--- config.mk ---
export PLATFORM = ihp-sg13g2
export DESIGN_NAME = ps2_key_decoder
export DESIGN_NICKNAME = d
export VERILOG_FILES = /design/src/rtl/ps2_key_decoder.sv
export SDC_FILE = /design/constraint.sdc
export NUM_CORES = 1
export LEC_CHECK = 0
export BUFFER_PORTS_ARGS = -buffer_cell sg13g2_buf_2
export CORE_AREA = 18 18 163 166
export CTS_CLUSTER_SIZE = 6
export DETAILED_ROUTE_END_ITERATION = 12
export DIE_AREA = 0 0 181 184
export PLACE_DENSITY = 0.45
export SYNTH_ARGS = -nofsm -noshare
export SYNTH_HDL_FRONTEND = slang
export SYNTH_SLANG_ARGS = --single-unit
--- constraint.sdc ---
create_clock -name clk -period 2.4 [get_ports clk]
set_clock_uncertainty 0.15 [all_clocks]
set_input_delay 0.36 -clock clk [delete_from_list [all_inputs] [get_ports clk]]
set_output_delay 0.36 -clock clk [all_outputs]
set_load 0.02 [all_outputs]
--- src/rtl/ps2_key_decoder.sv ---
// PS/2 keyboard receiver with glitch filter, frame check and make/break decoding
// for six tracked keys (D, A, E, Q, W, S); exposes both FSM states for observation.
module ps2_key_decoder #(
    parameter int TIMEOUT_CYC = 50000,
    parameter int FILTER_LEN  = 8
) (
    input  logic       clk,
    input  logic       rst,
    input  logic       ps2_clk,
    input  logic       ps2_data,
    output logic [5:0] key_held,
    output logic       key_pressed,
    output logic       key_released,
    output logic       frame_err,
    output logic [1:0] o_dbg_rx_state,
    output logic [1:0] o_dbg_dec_state
);
    localparam int              FW   = $clog2(FILTER_LEN) + 1;
    localparam logic [FW-1:0]   FLIM = FW'(FILTER_LEN - 1);
    localparam logic [15:0]     TO   = 16'(TIMEOUT_CYC);

    typedef enum logic [1:0] {RX_IDLE = 2'd0, RX_SHIFT = 2'd1, RX_CHECK = 2'd2} rx_state_t;
    typedef enum logic [1:0] {DEC_BASE = 2'd0, DEC_BRK = 2'd1, DEC_EXT = 2'd2, DEC_EXT_BRK = 2'd3} dec_state_t;

    logic [1:0]    r_clk_sync, r_data_sync;
    logic          r_filt;
    logic [FW-1:0] r_filt_cnt;
    logic [15:0]   r_idle_cnt;
    rx_state_t     r_rx_state, w_rx_next;
    logic [3:0]    r_bit_cnt;
    logic [9:0]    r_shift;
    logic          r_byte_valid;
    logic [7:0]    r_byte;
    logic          r_frame_err;
    dec_state_t    r_dec_state, w_dec_next;
    logic [5:0]    r_held, w_held_next, w_key;
    logic          r_pressed, r_released, w_press, w_rel;
    logic          w_clk_s, w_data_s, w_filt_accept, w_fall, w_timeout;
    logic          w_byte_ok, w_rx_err;

    assign w_clk_s  = r_clk_sync[1];
    assign w_data_s = r_data_sync[1];

    always_ff @(posedge clk or negedge rst) begin
        if (!rst) begin
            r_clk_sync  <= 2'b11;
            r_data_sync <= 2'b11;
        end else begin
            r_clk_sync  <= {r_clk_sync[0], ps2_clk};
            r_data_sync <= {r_data_sync[0], ps2_data};
        end
    end

    // A new level is taken on the FILTER_LEN-th consecutive differing sample.
    assign w_filt_accept = (w_clk_s != r_filt) && (r_filt_cnt == FLIM);
    assign w_fall        = w_filt_accept && !w_clk_s;
    assign w_timeout     = (r_idle_cnt >= TO) && !w_filt_accept;

    always_ff @(posedge clk or negedge rst) begin
        if (!rst) begin
            r_filt     <= 1'b1;
            r_filt_cnt <= '0;
            r_idle_cnt <= '0;
        end else begin
            if (w_clk_s == r_filt) begin
                r_filt_cnt <= '0;
            end else if (w_filt_accept) begin
                r_filt     <= w_clk_s;
                r_filt_cnt <= '0;
            end else begin
                r_filt_cnt <= r_filt_cnt + 1'b1;
            end
            if (w_filt_accept)
                r_idle_cnt <= '0;
            else if (r_idle_cnt != 16'hFFFF)
                r_idle_cnt <= r_idle_cnt + 16'd1;
        end
    end

    always_comb begin
        w_rx_next = r_rx_state;
        w_byte_ok = 1'b0;
        w_rx_err  = 1'b0;
        case (r_rx_state)
            RX_IDLE:  if (w_fall && !w_data_s) w_rx_next = RX_SHIFT;
            RX_SHIFT: begin
                if (w_fall && r_bit_cnt == 4'd9) begin
                    w_rx_next = RX_CHECK;
                end else if (w_timeout) begin
                    w_rx_next = RX_IDLE;
                    w_rx_err  = 1'b1;
                end
            end
            RX_CHECK: begin
                w_rx_next = RX_IDLE;
                // r_shift holds {stop, parity, data[7:0]}.
                if ((^r_shift[8:0]) && r_shift[9]) w_byte_ok = 1'b1;
                else                                w_rx_err  = 1'b1;
            end
            default:  w_rx_next = RX_IDLE;
        endcase
    end

    always_ff @(posedge clk or negedge rst) begin
        if (!rst) begin
            r_rx_state   <= RX_IDLE;
            r_bit_cnt    <= '0;
            r_shift      <= '0;
            r_byte_valid <= 1'b0;
            r_byte       <= '0;
            r_frame_err  <= 1'b0;
        end else begin
            r_rx_state <= w_rx_next;
            if (r_rx_state == RX_SHIFT && w_fall) begin
                r_shift   <= {w_data_s, r_shift[9:1]};
                r_bit_cnt <= r_bit_cnt + 4'd1;
            end else if (r_rx_state == RX_IDLE) begin
                r_bit_cnt <= '0;
            end
            r_byte_valid <= w_byte_ok;
            r_byte       <= r_shift[7:0];
            r_frame_err  <= w_rx_err;
        end
    end

    always_comb begin
        case (r_byte)
            8'h23:   w_key = 6'b000001;
            8'h1C:   w_key = 6'b000010;
            8'h24:   w_key = 6'b000100;
            8'h15:   w_key = 6'b001000;
            8'h1D:   w_key = 6'b010000;
            8'h1B:   w_key = 6'b100000;
            default: w_key = 6'b000000;
        endcase
    end

    always_comb begin
        w_dec_next  = r_dec_state;
        w_held_next = r_held;
        w_press     = 1'b0;
        w_rel       = 1'b0;
        if (r_byte_valid) begin
            case (r_dec_state)
                DEC_BASE: begin
                    if (r_byte == 8'hF0) begin
                        w_dec_next = DEC_BRK;
                    end else if (r_byte == 8'hE0) begin
                        w_dec_next = DEC_EXT;
                    end else if (|w_key) begin
                        w_press     = ~|(r_held & w_key);
                        w_held_next = r_held | w_key;
                    end
                end
                DEC_BRK: begin
                    w_dec_next  = DEC_BASE;
                    w_rel       = |(r_held & w_key);
                    w_held_next = r_held & ~w_key;
                end
                // Extended codes are consumed without touching tracked keys.
                DEC_EXT:     w_dec_next = (r_byte == 8'hF0) ? DEC_EXT_BRK : DEC_BASE;
                DEC_EXT_BRK: w_dec_next = DEC_BASE;
                default:     w_dec_next = DEC_BASE;
            endcase
        end
    end

    always_ff @(posedge clk or negedge rst) begin
        if (!rst) begin
            r_dec_state <= DEC_BASE;
            r_held      <= '0;
            r_pressed   <= 1'b0;
            r_released  <= 1'b0;
        end else begin
            r_dec_state <= w_dec_next;
            r_held      <= w_held_next;
            r_pressed   <= w_press;
            r_released  <= w_rel;
        end
    end

    assign key_held        = r_held;
    assign key_pressed     = r_pressed;
    assign key_released    = r_released;
    assign frame_err       = r_frame_err;
    assign o_dbg_rx_state  = r_rx_state;
    assign o_dbg_dec_state = r_dec_state;
endmodule
==> metrics, run 1 <==
Mapped Nets 274; FF-to-FF Start r_filt_cnt[0]; largest net degree at the start of global routing 17; worst hold slack 0.0266 ns; Final Instance Area 6120 um2; #FFs+latches synth 61; area grow syn2layout 19.1%; Synth warnings 1; Int Power 2.58 mW; sum of negative setup slack 0 ns; n_diodes 0; WP data arrival 1.52 ns; Pleak 946 nW; switching part of the total 16.9%; Core Footprint 20,800 um2; initial DRC count 81; H-tree Lvls 4; simple-gate share of the synthesized area 21.8%; DRC viols 0; Max VDD drop 6210 uV; pins over their fanout limit 1; vias in the first global route 2,158; syn avg cell area 19.0 um2; fin crit period 1.50 ns; Seq/Total Area, Yosys 58.2%; Max Clk Rate 668 MHz; WHS Endpoint r_data_sync[0]; DR vias 2,047; flop2flop setup slack 0.90 ns; drt pass-1 iters 5; multiplexer share of the synthesized area 5.30%; final wirelength 7820 um; post-synthesis xor/xnor area fraction 5.37%; initial core utilization 24.8%; Routed Metal3 length 3840 um; RSZ-0062 raised after global routing no; setup slack after layout 0.904 ns; compound-cell area share of the yosys netlist 6.64%; violated checks max-fanout violations; sequential power share 50.5%; NumNets Final 319; Post-CTS Resized 0; CTS Root Cell buf_8; mapped cell area 5140 um2; final hold vios 0; first-pass GRT wire length 12,800 um; IO Port Bufs 16; initial antenna violation count 0; die width 181 um; worst slew margin relative to its limit 88.5%; global route overflow 0; status complete, but fails checks; maximum clock path buffer count 2; CTS Hold Buffers Added 0; crit-path max cell delay 0.30 ns; Power Total 3.11 mW; HP Start ps2_data; CTS tree built; Worst-Skew Late Latency 0.29 ns; clock network fraction of design power 44.1%; CP max FO 6; crit-path leading delay family simple AND/OR/NAND/NOR gates; Avg WL per Cell 24.7 um; routed length on Metal4 84 um; share of cells above drive strength 1 11.1%; largest family of logic cells by synthesized area simple AND/OR/NAND/NOR gates; Detailed Place HPWL 5770 um; Req. time, crit path 2.43 ns; setup bufs post-CTS 0; Crit. End Element flop; Detail Route Antenna Nets 0; Tap Count 0; Clk pin slew, worst setup/hold paths 0.03 ns; die area 33,300 um2; synthesized instance count 270; FF-to-FF End r_bit_cnt[3]; Final period util 62.3%; Netlist cell types 25; gr usage total 3.41%; die height 184 um; hold depth 2; Gate power share 5.4%; Post-DP Area 5350 um2; max cap viols 0; Setup crit start kind flop; Pwr per Cell Area 508 nW/um2; final max-slew violation count 0; clk sinks 61; worst path bufs/invs 2; Num CTS Buffers 17; Placer Congestion 0.472; critical path, cell by cell nand3_1 -> nor4_2 -> buf_1 -> nand4_1 -> mux2_1 -> inv_1; worst reg2reg path depth 6; worst hold path class in2reg; final setup violation count 0; sw power 523 uW; Placement Rows 38; stages on the worst setup path 6; Metal2 Routed Length 3890 um; IO Count 17; critical path type reg2reg; Via density 6.48; Setup WS pre-CTS 0.935 ns; worst slew pin tran 0.288 ns; Critical-path top delay cell nor4_2
flip-flops by register name, summed over array words and instances, names as in the netlist, 4 cells and up:
| register | flops |
|---|---|
| r_bit_cnt | 4 |
| r_shift | 10 |
| r_idle_cnt | 16 |
| r_filt_cnt | 4 |
| key_held | 6 |
| r_byte | 8 |
synthesized netlist by cell type:
library cell	number	area share, %
buf_1	4	0.57
nand4_1	9	1.9
buf_2	1	0.18
nor3_1	14	2.5
mux2_1	15	5.3
nor2_1	24	3.4
nor2b_1	5	0.88
a221oi_1	2	0.57
dfrbpq_1	61	58
a21o_1	6	1.5
nor4_2	2	0.85
nand2b_1	9	1.6
nor4_1	5	1.1
xnor2_1	13	3.7
and4_1	5	1.4
nand3b_1	6	1.5
a21oi_1	17	3.0
inv_1	19	2.0
o21ai_1	9	1.6
nand3_1	12	2.1
xor2_1	6	1.7
nand2_1	17	2.4
or4_1	1	0.28
and3_1	7	1.7
and2_1	1	0.18
cells by family (layout without fill, tap and decap cells):
family	after synthesis	count (layout)
xor+xnor	19	19
flops	61	61
mux	15	15
buf+inv	24	70
simple gates	117	117
compound gates	34	34
metal layers:
| metal | vias to the layer above | track usage, % | part of all wire, % |
|---|---|---|---|
| Metal2 | 934 | 7.85 | 50 |
| Metal1 | 1089 | - | - |
| Metal3 | 24 | 5.99 | 49 |
| Metal5 | - | 0 | 0 |
| Metal4 | 0 | 0 | 1.1 |
power by group through the flow:
| stage | Clock (mW) | Combinational, mW | Sequential, mW |
|---|---|---|---|
| after floorplan | 0 | 0.125 | 1.57 |
| after global placement | 0 | 0.172 | 1.58 |
| after detailed placement | 0 | 0.168 | 1.58 |
| after CTS | 1.39 | 0.169 | 1.57 |
| after global routing | 1.43 | 0.190 | 1.58 |
| final | 1.37 | 0.166 | 1.57 |
layout make-up:
class / count / area [um2]
timing repair buffer: 31 / 254
sequential: 61 / 2990
inverter: 19 / 103
multi-input combinational: 185 / 2010
clock inverter: 3 / 16.3
fill: 1380 / 14600
clock buffer: 17 / 749
layout by cell type, fill, tap and decap left out:
cell and n:
nor4_1 5, nor4_2 2, and2_1 1, buf_16 16, a21oi_1 17, nand3b_1 6, o21ai_1 9, and3_1 7
mux2_1 15, buf_1 15, nor2b_1 5, dfrbpq_1 61, a221oi_1 2, or4_1 1, xor2_1 6, nand2_1 17
nand3_1 12, buf_2 16, nor3_1 14, inv_1 22, nand4_1 9, buf_8 1, and4_1 5, a21o_1 6
nor2_1 24, nand2b_1 9, xnor2_1 13
metrics by stage:
| step | instances | util, % |
|---|---|---|
| global route | 316 | 29.5 |
| CTS | 316 | 29.5 |
| global placement | 296 | 25.8 |
| detailed placement | 296 | 25.8 |
| floorplan | 270 | - |
| finish | 316 | 29.5 |
how the worst max path moves through the flow:
stage / endpoint / startpoint / slack, ns
after CTS: r_bit_cnt[3] / r_filt_cnt[0] / 0.91
final: r_bit_cnt[3] / r_filt_cnt[0] / 0.90
after detailed placement: r_bit_cnt[3] / r_filt_cnt[0] / 0.93
after global routing: r_shift[1] / r_filt_cnt[0] / 0.79
after global placement: r_bit_cnt[3] / r_filt_cnt[0] / 0.97
after floorplan: r_shift[0] / r_filt_cnt[0] / 1.08
(Power assumes the default switching activity.)
==> run 2, diff against run 1 <==
clock period = 1.5 ns   (was 2.4 ns; I/O delays follow)
==> metrics, run 2 (same netlist as run 1, synthesis figures left out) <==
status complete, but fails checks; violated checks max-fanout violations; Largest regs r_idle_cnt x16, r_shift x10, r_byte x8; Pleak 936 nW (-1.1%); Metal2 Routed Length 3980 um (+2.3%); die width 181 um (unchanged); vias in the first global route 2,155 (-0.14%); IO Port Bufs 16 (unchanged); area grow syn2layout 22.3%; drt pass-1 iters 4 (-1); WP data arrival 1.38 ns (-0.14 ns); Max VDD drop 6200 uV (-0.21%); Via density 6.25 (-3.5%); first-pass GRT wire length 13,100 um (+2.5%); Crit. End Element flop; fin crit period 1.36 ns (-0.134 ns); sum of negative setup slack 0 ns (unchanged); worst hold path class in2async; gr usage total 3.49% (+0.083 points); clk sinks 61 (unchanged); CTS Root Cell buf_8; Detailed Place HPWL 5960 um (+3.4%); critical path type reg2reg; initial DRC count 57 (-30%); global route overflow 0 (unchanged); max cap viols 0 (unchanged); crit-path leading delay family simple AND/OR/NAND/NOR gates; maximum clock path buffer count 2 (unchanged); die height 184 um (unchanged); worst slew margin relative to its limit 87.7% (-0.77 points); Routed Metal3 length 3800 um (-1.2%); final max-slew violation count 0 (unchanged); worst path bufs/invs 1 (-1); Critical-path top delay cell nor4_2; largest net degree at the start of global routing 17 (unchanged); Final period util 90.8% (+28 points); die area 33,300 um2 (unchanged); Seq. cell area 2990 um2 (unchanged); Power Total 4.99 mW (+61%); Core Footprint 20,800 um2 (unchanged); n_diodes 0 (unchanged); initial core utilization 24.8% (unchanged); Biggest register r_idle_cnt; NumNets Final 333 (+4.4%); routed length on Metal4 134 um (+60%); multi-input logic area 2010 um2 (unchanged); initial antenna violation count 0 (unchanged); Worst-Skew Late Latency 0.29 ns (about the same); share of cells above drive strength 1 11.8% (+0.74 points); Placement Rows 38 (unchanged); Detail Route Antenna Nets 0 (unchanged); CTS tree built; RSZ-0062 raised after global routing no; DR vias 2,063 (+0.78%); final setup violation count 0 (unchanged); critical path, cell by cell nand4_1 -> nor4_2 -> buf_1 -> and4_1 -> nor3_1; Req. time, crit path 1.52 ns (-0.91 ns); most frequent cells in the layout 61 x dfrbpq_1, 24 x nor2_1, 23 x buf_1; CP max FO 7 (+1); H-tree Lvls 4 (unchanged); final hold vios 0 (unchanged); Setup crit start kind flop; IO Count 17 (unchanged); Tap Count 0 (unchanged); commonest non-fill, non-tap cell in the layout dfrbpq_1; layout filler cell count 1,381 (+0.072%); crit-path max cell delay 0.33 ns (+0.03 ns); Num CTS Buffers 17 (unchanged); Clk pin slew, worst setup/hold paths 0.03 ns (about the same); Pwr per Cell Area 794 nW/um2 (+56%); Largest register FFs 16 (unchanged); final wirelength 7910 um (+1.2%); DRC viols 0 (unchanged); pins over their fanout limit 1 (unchanged); Placer Congestion 0.467 (-1.2%); setup bufs post-CTS 0 (unchanged); Avg WL per Cell 24.0 um (-3.1%); Max Clk Rate 734 MHz (+9.9%); worst slew pin tran 0.307 ns (+0.0194 ns)
## run 2: layout make-up
class,count,area share (%)
inverter,19,1.65
clock buffer,17,11.9
sequential,61,47.6
clock inverter,3,0.260
multi-input combinational,185,32.0
timing repair buffer,45,6.62
## run 2: per-layer routing
layer / vias up / track usage [%] / share of wire [%]
Metal2: 920 / 8.10 / 50
Metal5: - / 0 / 0
Metal3: 24 / 6.09 / 48
Metal4: 0 / 0 / 1.7
Metal1: 1119 / - / -
## run 2: repair_timing
item                                    4_1_cts  5_1_grt
hold endpoints to repair                      2        0
hold buffers                                  2        0
gates resized for setup                       0        0
endpoints found under the setup margin        0        0
## run 2: metrics by stage
| stage | area (um2) | cells | hold slack [ns] | utilization (%) | worst slack, ns |
|---|---|---|---|---|---|
| 2_1_floorplan | 5140 | 270 | 0.0336 | - | 0.176 |
| 3_3_place_gp | 5480 | 308 | 0.0349 | 26.4 | 0.183 |
| 3_5_place_dp | 5480 | 308 | 0.0345 | 26.4 | 0.143 |
| 4_1_cts | 6280 | 330 | 0.0272 | 30.3 | 0.127 |
| 5_1_grt | 6280 | 330 | 0.0364 | 30.3 | 0.0253 |
| 6_report | 6280 | 330 | 0.0386 | 30.3 | 0.138 |
## run 2: path summary, 6_finish.rpt
path	from	to	slack, ns	cells after the start
max	r_idle_cnt[1]	r_idle_cnt[14]	0.14	5
min	rst	o_dbg_rx_state[1]	0.04	1
max reg2reg	r_idle_cnt[1]	r_idle_cnt[14]	0.14	5
min reg2reg	r_data_sync[0]	r_data_sync[1]	0.04	0
min in group clk	r_data_sync[0]	r_data_sync[1]	0.04	0
max in group asynchronous	rst	key_held[3]	0.74	3
## run 2: power by group
part / switching [mW] / internal [mW]
Sequential: 0.0747 / 2.41
Combinational: 0.172 / 0.147
Clock: 0.589 / 1.60
==> run 3, diff against run 2 <==
CORE_AREA = 25 25 120 123   (was 18 18 163 166)
DIE_AREA = 0 0 145 148   (was 0 0 181 184)
PLACE_DENSITY = 0.84   (was 0.45)
==> metrics, run 3 (same netlist as run 1, synthesis figures left out) <==
status complete, but fails checks; violated checks max-fanout violations; maximum clock path buffer count 2 (unchanged); sum of negative setup slack 0 ns (unchanged); Placement Rows 25 (-34%); drt pass-1 iters 4 (unchanged); Placer Congestion 0.462 (-0.94%); clk sinks 61 (unchanged); Clk pin slew, worst setup/hold paths 0.03 ns (about the same); Final period util 91.3% (+0.51 points); Setup WS pre-CTS 0.129 ns (-0.0148 ns); Largest register FFs 16 (unchanged); worst slew pin tran 0.217 ns (-0.0901 ns); end-of-flow core utilization 65.5% (+35 points); Detail Route Antenna Nets 0 (unchanged); initial antenna violation count 0 (unchanged); worst reg2reg path depth 5 (unchanged); Avg WL per Cell 22.5 um (-6.1%); routed length on Metal4 176 um (+31%); top sig layer Metal4; fin crit period 1.37 ns (+0.00766 ns); IO Port Bufs 16 (unchanged); initial core utilization 57.5% (+33 points); Routed Metal3 length 3030 um (-20%); IO Count 17 (unchanged); final hold vios 0 (unchanged); DRC viols 0 (unchanged); Largest regs r_idle_cnt x16, r_shift x10, r_byte x8; CTS tree built; pins over their fanout limit 1 (unchanged); Detailed Place HPWL 5440 um (-8.7%); global route overflow 0 (unchanged); final setup violation count 0 (unchanged); worst hold slack 0.0511 ns (+0.0126 ns); CP max FO 8 (+1); die width 145 um (-20%); NumNets Final 327 (-1.8%); Max VDD drop 4530 uV (-27%); initial DRC count 98 (+72%); critical path type reg2reg; Tap Count 0 (unchanged); most frequent cells in the layout 61 x dfrbpq_1, 24 x nor2_1, 22 x inv_1, 22 x buf_2; Layout Cells excl Fill 324 (-1.8%); setup slack after layout 0.130 ns (-0.00766 ns); n_diodes 0 (unchanged); worst slew margin relative to its limit 91.3% (+3.6 points); Metal2 Routed Length 4090 um (+2.8%); RSZ-0062 raised after global routing no; Worst-Skew Late Latency 0.33 ns (+0.04 ns); Biggest register r_idle_cnt; Pwr per Cell Area 686 nW/um2 (-14%); DR vias 2,008 (-2.7%); CTS Root Cell buf_4; Via density 6.20 (-0.86%); Setup crit start kind flop; vias in the first global route 2,018 (-6.4%); worst hold path class reg2reg; largest net degree at the start of global routing 17 (unchanged); Req. time, crit path 1.56 ns (+0.04 ns); Num CTS Buffers 17 (unchanged); die area 21,500 um2 (-36%); Pleak 229 nW (-76%); first-pass GRT wire length 12,200 um (-6.5%); Max Clk Rate 730 MHz (-0.56%); WP data arrival 1.43 ns (+0.05 ns); Inst Count DP 300 (-2.6%); H-tree Lvls 4 (unchanged); final wirelength 7300 um (-7.8%); Core Footprint 8940 um2 (-57%); Crit. End Element flop; gr usage total 5.00% (+1.5 points); area grow syn2layout 14.0%; share of cells above drive strength 1 12.7% (+0.84 points); hold depth 0; die height 148 um (-20%); final max-slew violation count 0 (unchanged); commonest non-fill, non-tap cell in the layout dfrbpq_1; max cap viols 0 (unchanged)
[run 3: timing repair]
| action | 4_1_cts | 5_1_grt |
|---|---|---|
| endpoints found under the hold margin | 5 | 0 |
| endpoints found under the setup margin | 0 | 3 |
| setup buffers | 0 | 1 |
| hold buffers | 3 | 0 |
| gates resized for setup | 0 | 0 |
[run 3: cell type report]
cell class / instances / area [um2]
Clock buffer: 17 / 392
Clock inverter: 3 / 16.3
Fill cell: 424 / 3080
Inverter: 19 / 103
Multi-Input combinational cell: 185 / 2010
Sequential cell: 61 / 2990
Timing Repair Buffer: 39 / 350
[run 3: worst paths after layout]
| path | startpoint | end | slack (ns) |
|---|---|---|---|
| min reg2reg | r_clk_sync[0] | r_clk_sync[1] | 0.05 |
| max | r_filt | r_shift[4] | 0.13 |
| max in group asynchronous | rst | r_shift[8] | 0.43 |
| min in group asynchronous | rst | r_shift[5] | 0.33 |
| max reg2reg | r_filt | r_shift[4] | 0.13 |
| min | r_clk_sync[0] | r_clk_sync[1] | 0.05 |
[run 3: through the flow]
step	cell area, um2	power (mW)
finish	5860	4.02
global route	5860	4.17
CTS	5850	4.04
detailed placement	5390	2.79
global placement	5390	2.78
floorplan	5140	2.71
[run 3: power breakdown]
part | total [mW] | switching, mW | internal [mW]
registers | 2.51 | 0.104 | 2.40
logic | 0.269 | 0.135 | 0.134
clock network | 1.24 | 0.435 | 0.807
[run 3: metal layers]
metal   track usage (%)  up-vias
Metal4                0        0
Metal2             13.3      874
Metal5                0        -
Metal1                -     1096
Metal3             7.44       38
[run 3: critical path, stage by stage (launching register included)]
cell,delay [ns]
dfrbpq_1,0.21
nand2b_1,0.14
nor4_2,0.19
buf_1,0.19
buf_2,0.18
mux2_1,0.19
